--- config.mk ---
export PLATFORM = ihp-sg13g2
export DESIGN_NAME = fetch_unit
export DESIGN_NICKNAME = d
export VERILOG_FILES = /design/src/rtl/fetch_unit.sv
export SDC_FILE = /design/constraint.sdc
export NUM_CORES = 1
export LEC_CHECK = 0
export ABC_AREA = 1
export BUFFER_PORTS_ARGS = -buffer_cell sg13g2_buf_2
export CAP_MARGIN = 20
export CELL_PAD_IN_SITES_DETAIL_PLACEMENT = 0
export CELL_PAD_IN_SITES_GLOBAL_PLACEMENT = 1
export CORE_MARGIN = 22
export CORE_UTILIZATION = 42
export CTS_BUF_LIST = sg13g2_buf_2
export CTS_CLUSTER_SIZE = 5
export DETAILED_ROUTE_END_ITERATION = 10
export HOLD_SLACK_MARGIN = 0.05
export PLACE_DENSITY_LB_ADDON = 0.1
export SLEW_MARGIN = 20
export SYNTH_ARGS = -nofsm -noshare
export SYNTH_HDL_FRONTEND = slang
export SYNTH_SLANG_ARGS = --single-unit
--- constraint.sdc ---
create_clock -name Clk -period 3.05 [get_ports Clk]
set_input_delay 0 -clock Clk [delete_from_list [all_inputs] [get_ports Clk]]
set_output_delay 0 -clock Clk [all_outputs]
set_load 0.02 [all_outputs]
--- src/rtl/fetch_unit.sv ---
// RV32I fetch stage: owns the PC, reads instruction memory over req/ack and hands words downstream over valid/ready.
// Optional misaligned-redirect trap enabled by defining FETCH_MISALIGN_CHECK_EN.
module fetch_unit #(
  parameter int unsigned          DataWidth = 32,
  parameter logic [DataWidth-1:0] ResetPC   = 32'h0000_0000
) (
  input  logic                 Clk,
  input  logic                 Reset,
  input  logic                 Redirect,
  input  logic [DataWidth-1:0] RedirectPC,
  output logic                 IMemReq,
  output logic [DataWidth-1:0] IMemAddr,
  input  logic                 IMemAck,
  input  logic [DataWidth-1:0] IMemRdata,
  output logic                 InstrValid,
  input  logic                 InstrReady,
  output logic [DataWidth-1:0] Instr,
  output logic [DataWidth-1:0] InstrPC,
  output logic                 MisalignFault
);

  localparam logic [2:0] IDLE    = 3'd0;
  localparam logic [2:0] REQ     = 3'd1;
  localparam logic [2:0] HOLD    = 3'd2;
  localparam logic [2:0] DISCARD = 3'd3;
  localparam logic [2:0] FAULT   = 3'd4;

  localparam logic [DataWidth-1:0] PcStep = DataWidth'(3'd4);

  logic [2:0]           state_q, state_d;
  logic [DataWidth-1:0] pc_q, pc_d;
  logic                 req_q, req_d;
  logic [DataWidth-1:0] addr_q, addr_d;
  logic                 valid_q, valid_d;
  logic [DataWidth-1:0] instr_q, instr_d;
  logic [DataWidth-1:0] ipc_q, ipc_d;
  logic                 fault_q, fault_d;
  logic                 misalign_s;
  logic [DataWidth-1:0] redirect_pc_s;

`ifdef FETCH_MISALIGN_CHECK_EN
  assign misalign_s    = Redirect && (RedirectPC[1:0] != 2'b00);
  assign redirect_pc_s = RedirectPC;
`else
  // Low address bits are forced to zero so every redirect target is word aligned.
  assign misalign_s    = 1'b0;
  assign redirect_pc_s = RedirectPC & {{(DataWidth-2){1'b1}}, 2'b00};
`endif

  // Next-state logic for the fetch FSM and its datapath registers.
  always_comb begin
    state_d = state_q;
    pc_d    = pc_q;
    req_d   = req_q;
    addr_d  = addr_q;
    valid_d = valid_q;
    instr_d = instr_q;
    ipc_d   = ipc_q;
    if (misalign_s) begin
      fault_d = 1'b1;
      valid_d = 1'b0;
    end else begin
      fault_d = fault_q;
    end

    case (state_q)
      IDLE: begin
        if (Redirect) begin
          pc_d    = redirect_pc_s;
          state_d = fault_d ? FAULT : IDLE;
        end else begin
          req_d   = 1'b1;
          addr_d  = pc_q;
          state_d = REQ;
        end
      end
      REQ: begin
        if (Redirect) begin
          pc_d = redirect_pc_s;
          if (IMemAck) begin
            req_d   = 1'b0;
            state_d = fault_d ? FAULT : IDLE;
          end else begin
            state_d = DISCARD;
          end
        end else if (IMemAck) begin
          instr_d = IMemRdata;
          ipc_d   = pc_q;
          valid_d = 1'b1;
          pc_d    = pc_q + PcStep;
          req_d   = 1'b0;
          state_d = HOLD;
        end else begin
          state_d = REQ;
        end
      end
      HOLD: begin
        // A redirect wins over a handshake on the same edge.
        if (Redirect) begin
          pc_d    = redirect_pc_s;
          valid_d = 1'b0;
          state_d = fault_d ? FAULT : IDLE;
        end else if (InstrReady) begin
          valid_d = 1'b0;
          req_d   = 1'b1;
          addr_d  = pc_q;
          state_d = REQ;
        end else begin
          state_d = HOLD;
        end
      end
      DISCARD: begin
        if (Redirect) begin
          pc_d = redirect_pc_s;
        end else begin
          pc_d = pc_q;
        end
        if (IMemAck) begin
          req_d   = 1'b0;
          state_d = fault_d ? FAULT : IDLE;
        end else begin
          state_d = DISCARD;
        end
      end
      FAULT: begin
        req_d   = 1'b0;
        valid_d = 1'b0;
        state_d = FAULT;
      end
      default: begin
        req_d   = 1'b0;
        valid_d = 1'b0;
        state_d = IDLE;
      end
    endcase
  end

  // State registers; all updates happen on the falling clock edge.
  always_ff @(negedge Clk) begin
    if (!Reset) begin
      state_q <= IDLE;
      pc_q    <= ResetPC;
      req_q   <= 1'b0;
      addr_q  <= ResetPC;
      valid_q <= 1'b0;
      instr_q <= {DataWidth{1'b0}};
      ipc_q   <= {DataWidth{1'b0}};
      fault_q <= 1'b0;
    end else begin
      state_q <= state_d;
      pc_q    <= pc_d;
      req_q   <= req_d;
      addr_q  <= addr_d;
      valid_q <= valid_d;
      instr_q <= instr_d;
      ipc_q   <= ipc_d;
      fault_q <= fault_d;
    end
  end

  assign IMemReq       = req_q;
  assign IMemAddr      = addr_q;
  assign InstrValid    = valid_q;
  assign Instr         = instr_q;
  assign InstrPC       = ipc_q;
  assign MisalignFault = fault_q;

endmodule

**After elaboration in Yosys (flattened, before gate mapping)**

Index checks and enable logic that the tools add are counted.

- Bits in registers: 133
- Bits in latches: 0
- Bits in writable memories: 0
- Memory bits (read-only): 0
- Output and inout port bits: 99
- Word-level logic and storage cells: 59
- Memories kept: 0

- Add/subtract/negate cells: 1
- Multipliers: 0
- Div/mod/pow operators: 0
- $lt $le $gt $ge: 0
- Equality and inequality tests: 13
- Shifts and indexed selects: 0
- Mux-type cells: 25
- Bitwise logic cells: 2
- Reductions and logical operators: 11

Operators with widths:

| operator | count |
|---|---|
| two-way mux 32 bit | 6 |
| case mux 32 bit (2 select lines) | 2 |
| adder 32 x 3 -> 32 bit (second input constant) | 1 |
| case mux 3 bit (5 select lines) | 1 |
| AND reduction 4 bit | 3 |
| != test 2 bit (second input constant) | 5 |
| two-way mux 1 bit | 9 |
| two-way mux 2 bit | 4 |
| equality test 3 x 2 -> 1 bit (second input constant) | 2 |
| != test 3 bit (second input constant) | 2 |
| case mux 1 bit (3 select lines) | 2 |
| AND reduction 3 bit | 2 |
| != test 2 x 1 -> 1 bit (second input constant) | 2 |
| nonzero test 2 bit | 2 |
| OR reduction 2 bit | 2 |
| equality test 3 x 1 -> 1 bit (second input constant) | 1 |
| equality test 3 bit (second input constant) | 1 |
| logical NOT 3 bit | 1 |
| two-way mux 3 bit | 1 |
| OR reduction 3 bit | 1 |
| inverter 1 bit | 2 |

**Depth between registers and ports, before layout**

Gate-level depths: netlist of the first run.

- Depth in word-level cells: 4
- Depth in mapped cells: 15
- Mapped depth without buffers: 15

==> impl_metrics.env, run 1 <==
export IMPL_hold_violations=0
export IMPL_wire_per_inst_microns=21.4
export IMPL_hold_path_endpoint="IMemAddr[18]"
export IMPL_drc_errors=0
export IMPL_synth_distinct_cells=27
export IMPL_io_pins=168
export IMPL_hp_class="register to register"
export IMPL_core_area_sq_um=25500
export IMPL_ys_seq_area_share_pct=56.9
export IMPL_min_period_ps=2630
export IMPL_end_kind="register"
export IMPL_detailed_place_hpwl_microns=19400
export IMPL_max_freq_mhz=380
export IMPL_worst_pin_slew_ps=280
export IMPL_tritoncts="built"
export IMPL_synth_avg_cell_area_sq_um=15.7
export IMPL_r2r_end="pc_q[28]"
export IMPL_fp_dieH_microns=205
export IMPL_path_cells="nand2_2 > nor3_2 > nand4_1 > nor3_2 > nand4_1 > buf_2 > nor3_2 > nand4_1 > nor3_2 > nand4_1 > nor3_2 > buf_8 > nand2b_2 > xnor2_1 > o21ai_1 > a21oi_1"
export IMPL_cp_max_fo=8
export IMPL_h_tree_depth=5
export IMPL_fin_crit_sh_pct=86.3
export IMPL_power_density_nw_per_um2=263
export IMPL_placed_area_sq_um=13500
export IMPL_worstPathArrival_ps=4440
export IMPL_die_area_sq_um=42200
export IMPL_syn_area_sq_um=10900
export IMPL_critical_path_top_delay_family="simple AND/OR/NAND/NOR gates"
export IMPL_synthesis_instances=697
export IMPL_cts_resized=0
export IMPL_p_total_w=0.00387
export IMPL_worst_path_buf_inv=2
export IMPL_holdCritStartpoint="IMemAddr[18]"
export IMPL_grt_max_degree=17
export IMPL_gr_total_overflow=0
export IMPL_ys_ff_latch=127
export IMPL_drive_above_1_share_pct=19.7
export IMPL_antenna_found_initial=0
export IMPL_cp_required_ps=4860
export IMPL_area_sequential_sq_um=6220
export IMPL_start_kind="register"
export IMPL_dr_wl_metal4_microns=519
export IMPL_tns_ps=0
export IMPL_finalSetupViolCount=0
export IMPL_num_tap_cells=0
export IMPL_clk_pin_slew_ps=30
export IMPL_start_util_pct=42.8
export IMPL_path_class="register to register"
export IMPL_syn_to_final_growth_pct=34.4
export IMPL_slew_violations=0
export IMPL_reg2reg_from="pc_q[3]"
export IMPL_numCtsBuffers=49
export IMPL_gp_congestion=0.559
export IMPL_leakage_nw=720
export IMPL_vdd_drop_max_uv=3950
export IMPL_crit_path_frequent_cell="nor3_2"
export IMPL_grt_pass1_vias=6049
export IMPL_worstRegToRegCells=16
export IMPL_drt_vias_per_instance=4.91
export IMPL_route_metal3_wl_microns=11700
export IMPL_drt_iter0_drc=233
export IMPL_finalClockSkew_ps=19.6
export IMPL_track_usage_pct=8.05
export IMPL_clock_sinks=127
export IMPL_diodes=0
export IMPL_rsz0062_at_grt="no"
export IMPL_status="complete, but fails checks"
export IMPL_rows=42
export IMPL_yosysWarnings=1
export IMPL_max_stage_delay_ps=250
export IMPL_grt_pass1_wl_microns=39400
export IMPL_cts_max_path_buffers=3
export IMPL_drt_pass1_iterations=4
export IMPL_final_net_count=1255
export IMPL_portBuffers=160
export IMPL_fillCellCount=1534
export IMPL_cap_violations=0
export IMPL_ant_nets=0
export IMPL_final_area_sq_um=14700
export IMPL_vias=5820
export IMPL_r2r_slack_ps=420
export IMPL_synthFlopType="dfrbpq_1"
export IMPL_cts_root_buffer="buf_2"
export IMPL_relSlewSlack_pct=88.8
export IMPL_multiInputGateArea_sq_um=3570
export IMPL_drt_metal2_wl_microns=13100
export IMPL_fanout_violations=1
export IMPL_die_x_microns=205
export IMPL_clk_latency_ps=430
export IMPL_violations="max-fanout violations"
export IMPL_cp_slowest_cell="nand4_1"
export IMPL_routed_wl_microns=25400
export IMPL_hold_depth=2
-- how the worst max path moves through the flow --
| stage | slack, ps | end | depth (start not counted) | from |
|---|---|---|---|---|
| after global routing | 110 | pc_q[28] | 16 | pc_q[3] |
| after floorplan | 640 | pc_q[16] | 8 | Redirect |
| after global placement | 320 | pc_q[28] | 14 | pc_q[3] |
| after CTS | 220 | pc_q[28] | 14 | pc_q[3] |
| after detailed placement | 240 | pc_q[28] | 14 | pc_q[3] |
| final | 420 | pc_q[28] | 16 | pc_q[3] |
-- cells in the final DEF, fill, tap and decap left out, drive strengths merged --
| cell | count |
|---|---|
| tielo | 5 |
| a21o | 13 |
| a21oi | 139 |
| nor2b | 5 |
| xnor2 | 8 |
| nand3 | 6 |
| or2 | 1 |
| tiehi | 127 |
| a221oi | 6 |
| nor3 | 7 |
| nand4 | 5 |
| buf | 286 |
| inv | 259 |
| o21ai | 129 |
| dfrbpq | 127 |
| nor4 | 1 |
| nand3b | 2 |
| nand2 | 42 |
| nor2 | 10 |
| nand2b | 5 |
| xor2 | 2 |
-- sequential cells by signal, summed over array words and instances, names as in the netlist --
name        cells
Instr          32
IMemReq         1
IMemAddr       30
InstrValid      1
state_q         3
InstrPC        30
pc_q           30
-- layout make-up --
| class | count | share of cell area (%) |
|---|---|---|
| inverter | 131 | 4.87 |
| clock buffer | 49 | 3.03 |
| tie | 132 | 6.52 |
| clock inverter | 128 | 4.75 |
| sequential | 127 | 42.4 |
| multi-input combinational | 381 | 24.3 |
| timing repair buffer | 237 | 14.1 |
-- where the power goes --
group / internal [W] / switching, W
logic: 0.000127 / 0.000213
clock network: 0.000446 / 0.000654
registers: 0.00238 / 0.0000483
-- per-layer routing --
layer	track usage [%]	vias up	share of wire, %
Metal1	-	3212	-
Metal2	19.6	2528	52
Metal3	13.3	80	46
Metal4	0	0	2.0
Metal5	0	-	0
-- synthesized netlist by cell type, drive strengths merged, types with 5 or more instances --
cell	instances	area (sq um)
buf	55	403
nand2	42	312
nor3	7	99.8
dfrbpq	127	6220
inv	132	720
nand2b	5	50.8
a221oi	6	87.1
a21o	13	165
xnor2	8	116
a21oi	139	1270
nor2	10	72.6
nand3	6	54.4
o21ai	129	1170
nand4	5	54.4
nor2b	5	45.4
-- worst reg2reg max path: cells and delay by family (launching register included) --
family | cells | stage delay (ps)
xor+xnor | 1 | 110
compound gates | 2 | 170
flops | 1 | 210
buf+inv | 2 | 240
simple gates | 11 | 1780
-- cells by family after synthesis --
group                  share of synthesized area (%)
AO/OA/AOI/OAI                                   24.6
XOR/XNOR                                        1.33
buffers and inverters                           10.3
flip-flops                                      56.9
other                                          0.133
AND/OR/NAND/NOR                                 6.72
-- what timing repair did --
action | 4_1_cts | 5_1_grt
setup endpoints to repair | 0 | 7
hold buffers | 0 | 0
setup buffers | 0 | 4
-- stage by stage --
stage	util (%)	hold slack (ps)	setup slack [ps]	cells
global placement	52.9	274	316	1005
floorplan	-	268	644	827
global route	57.5	301	107	1185
detailed placement	52.9	277	244	1005
CTS	57.3	289	215	1181
finish	57.5	285	418	1185
Note: power is estimated with default switching activity, not from simulation.
==> run 2, diff against run 1 <==
- BUFFER_PORTS_ARGS: -buffer_cell sg13g2_buf_2 -> -buffer_cell sg13g2_buf_1
==> run 2 against run 1 <==
The run still ends with max-fanout violations unresolved. Count of clock-buffer cells in the layout unchanged. Power decreased by 0.80%. Setup slack worse by 51 ps. Fmax decreased by 1.9%. First-iteration DRC count grew 10%. Sequential cell count did not move. Non-clock buffer count down 1. Cell count about the same. Register-to-register slack lost 50 ps. Utilization decreased by 1.3 points. Clock skew decreased by 0.65 ps. Critical path type unchanged. Largest power group unchanged. Highest routed layer unchanged.
==> impl_metrics.env, run 2 (synthesis gave the netlist of run 1 again) <==
export IMPL_cp_required_ps=4870
export IMPL_routed_top_layer="Metal4"
export IMPL_combinationalPowerShare_pct=8.2
export IMPL_cp_max_fo=7
export IMPL_placed_cells=1007
export IMPL_wire_per_inst_microns=20.8
export IMPL_detailed_place_hpwl_microns=18700
export IMPL_power_density_nw_per_um2=267
export IMPL_cts_root_buffer="buf_2"
export IMPL_final_common_cell="inv_1"
export IMPL_gp_congestion=0.562
export IMPL_status="complete, but fails checks"
export IMPL_largest_reg_flops=32
export IMPL_power_internal_w=0.00293
export IMPL_core_area_sq_um=25500
export IMPL_vdd_drop_max_uv=2310
export IMPL_leakage_nw=732
export IMPL_switchingPower_w=0.000906
export IMPL_fp_dieH_microns=205
export IMPL_fin_crit_sh_pct=88.0
export IMPL_clock_sinks=127
export IMPL_tritoncts="built"
export IMPL_routed_wl_microns=24600
export IMPL_min_period_ps=2680
export IMPL_cap_violations=0
export IMPL_hold_violations=0
export IMPL_worstPathArrival_ps=4510
export IMPL_rsz0062_at_grt="no"
export IMPL_track_usage_pct=7.87
export IMPL_vias=5804
export IMPL_pwr_share_seq_pct=63.2
export IMPL_hp_class="register to register"
export IMPL_slew_violations=0
export IMPL_clkPwrFrac_pct=28.6
export IMPL_finalWorstSetupSlack_ps=367
export IMPL_diodes=0
export IMPL_clk_pin_slew_ps=30
export IMPL_ant_nets=0
export IMPL_h_tree_depth=5
export IMPL_place_ws_ps=271
export IMPL_violations="max-fanout violations"
export IMPL_cts_max_path_buffers=3
export IMPL_syn_to_final_growth_pct=31.4
export IMPL_final_area_sq_um=14400
export IMPL_finalClockSkew_ps=19.0
export IMPL_portBuffers=160
export IMPL_clk_latency_ps=430
export IMPL_drive_above_1_share_pct=5.57
export IMPL_placed_area_sq_um=13200
export IMPL_die_x_microns=205
export IMPL_switching_share_pct=23.6
export IMPL_start_util_pct=42.8
export IMPL_path_class="register to register"
export IMPL_final_net_count=1254
export IMPL_relSlewSlack_pct=89.0
export IMPL_tns_ps=0
export IMPL_final_cell_mix="inv_1 (258), buf_1 (229), a21oi_1 (138)"
export IMPL_io_pins=168
export IMPL_finalSetupViolCount=0
export IMPL_grt_pass1_wl_microns=38400
export IMPL_gr_total_overflow=0
export IMPL_drt_vias_per_instance=4.90
export IMPL_stdcell_count=1184
export IMPL_max_freq_mhz=373
export IMPL_end_kind="register"
export IMPL_drt_pass1_iterations=4
export IMPL_route_metal3_wl_microns=11300
export IMPL_rows=42
export IMPL_grt_max_degree=17
export IMPL_grt_pass1_vias=6057
export IMPL_drt_iter0_drc=257
export IMPL_worst_pin_slew_ps=275
export IMPL_dr_wl_metal4_microns=393
export IMPL_start_kind="register"
export IMPL_numCtsBuffers=49
export IMPL_fanout_violations=1
export IMPL_num_tap_cells=0
export IMPL_die_area_sq_um=42200
export IMPL_drc_errors=0
export IMPL_antenna_found_initial=0
export IMPL_drt_metal2_wl_microns=12900
[run 2: cell types whose count changed in the layout (fill, tap and decap cells not counted), sizes merged]
cell	change
buf	-1
[run 2: layout make-up]
| cell class | instances | area (sq um) |
|---|---|---|
| Fill cell | 1530 | 11200 |
| Inverter | 131 | 715 |
| Sequential cell | 127 | 6220 |
| Clock buffer | 49 | 445 |
| Clock inverter | 128 | 697 |
| Tie cell | 132 | 958 |
| Timing Repair Buffer | 236 | 1750 |
| Multi-Input combinational cell | 381 | 3570 |
[run 2: metal layers]
layer	up-vias	GRT usage, %
Metal5	-	0
Metal4	0	0
Metal3	75	12.9
Metal2	2517	19.3
Metal1	3212	-
[run 2: what timing repair did]
item	in CTS	in global routing
setup buffers	0	1
hold buffers	0	0
resized for setup	0	0
setup endpoints to repair	0	4
[run 2: power groups by stage]
stage | registers [W] | logic (W) | clock network [W]
6_report | 0.00243 | 0.000315 | 0.00110
5_1_grt | 0.00243 | 0.000358 | 0.00128
4_1_cts | 0.00243 | 0.000316 | 0.00110
3_5_place_dp | 0.00245 | 0.000313 | 0.000179
3_3_place_gp | 0.00244 | 0.000310 | 0.000179
2_1_floorplan | 0.00247 | 0.000170 | 0.000179
[run 2: worst paths after layout]
kind	startpoint	endpoint	slack (ps)	cells after the start
worst min-delay path	IMemAddr[27]	IMemAddr[27]	280	2
worst max-delay path	pc_q[3]	pc_q[28]	370	15
worst min register to register	IMemAddr[27]	IMemAddr[27]	280	2
worst max register to register	pc_q[3]	pc_q[28]	370	15
[run 2: through the flow]
stage          utilization [%]  total power, W  hold WS, ps
6_report                  56.2         0.00384          281
5_1_grt                   56.2         0.00407          297
2_1_floorplan                -         0.00282          268
3_5_place_dp              51.7         0.00294          277
3_3_place_gp              51.7         0.00293          273
4_1_cts                   56.1         0.00384          286
[run 2: worst max-delay path, cell delays in order, from the launching register on]
cell and delay (ps):
dfrbpq_1 220, nand2_2 90, nor3_2 90, nand4_1 230, nor3_2 150, nand4_1 180, nor3_2 200, nand4_1 260
nor3_2 210, nand4_1 280, nor3_2 180, buf_8 120, nand2b_2 70, xnor2_1 110, o21ai_1 90, a21oi_1 70
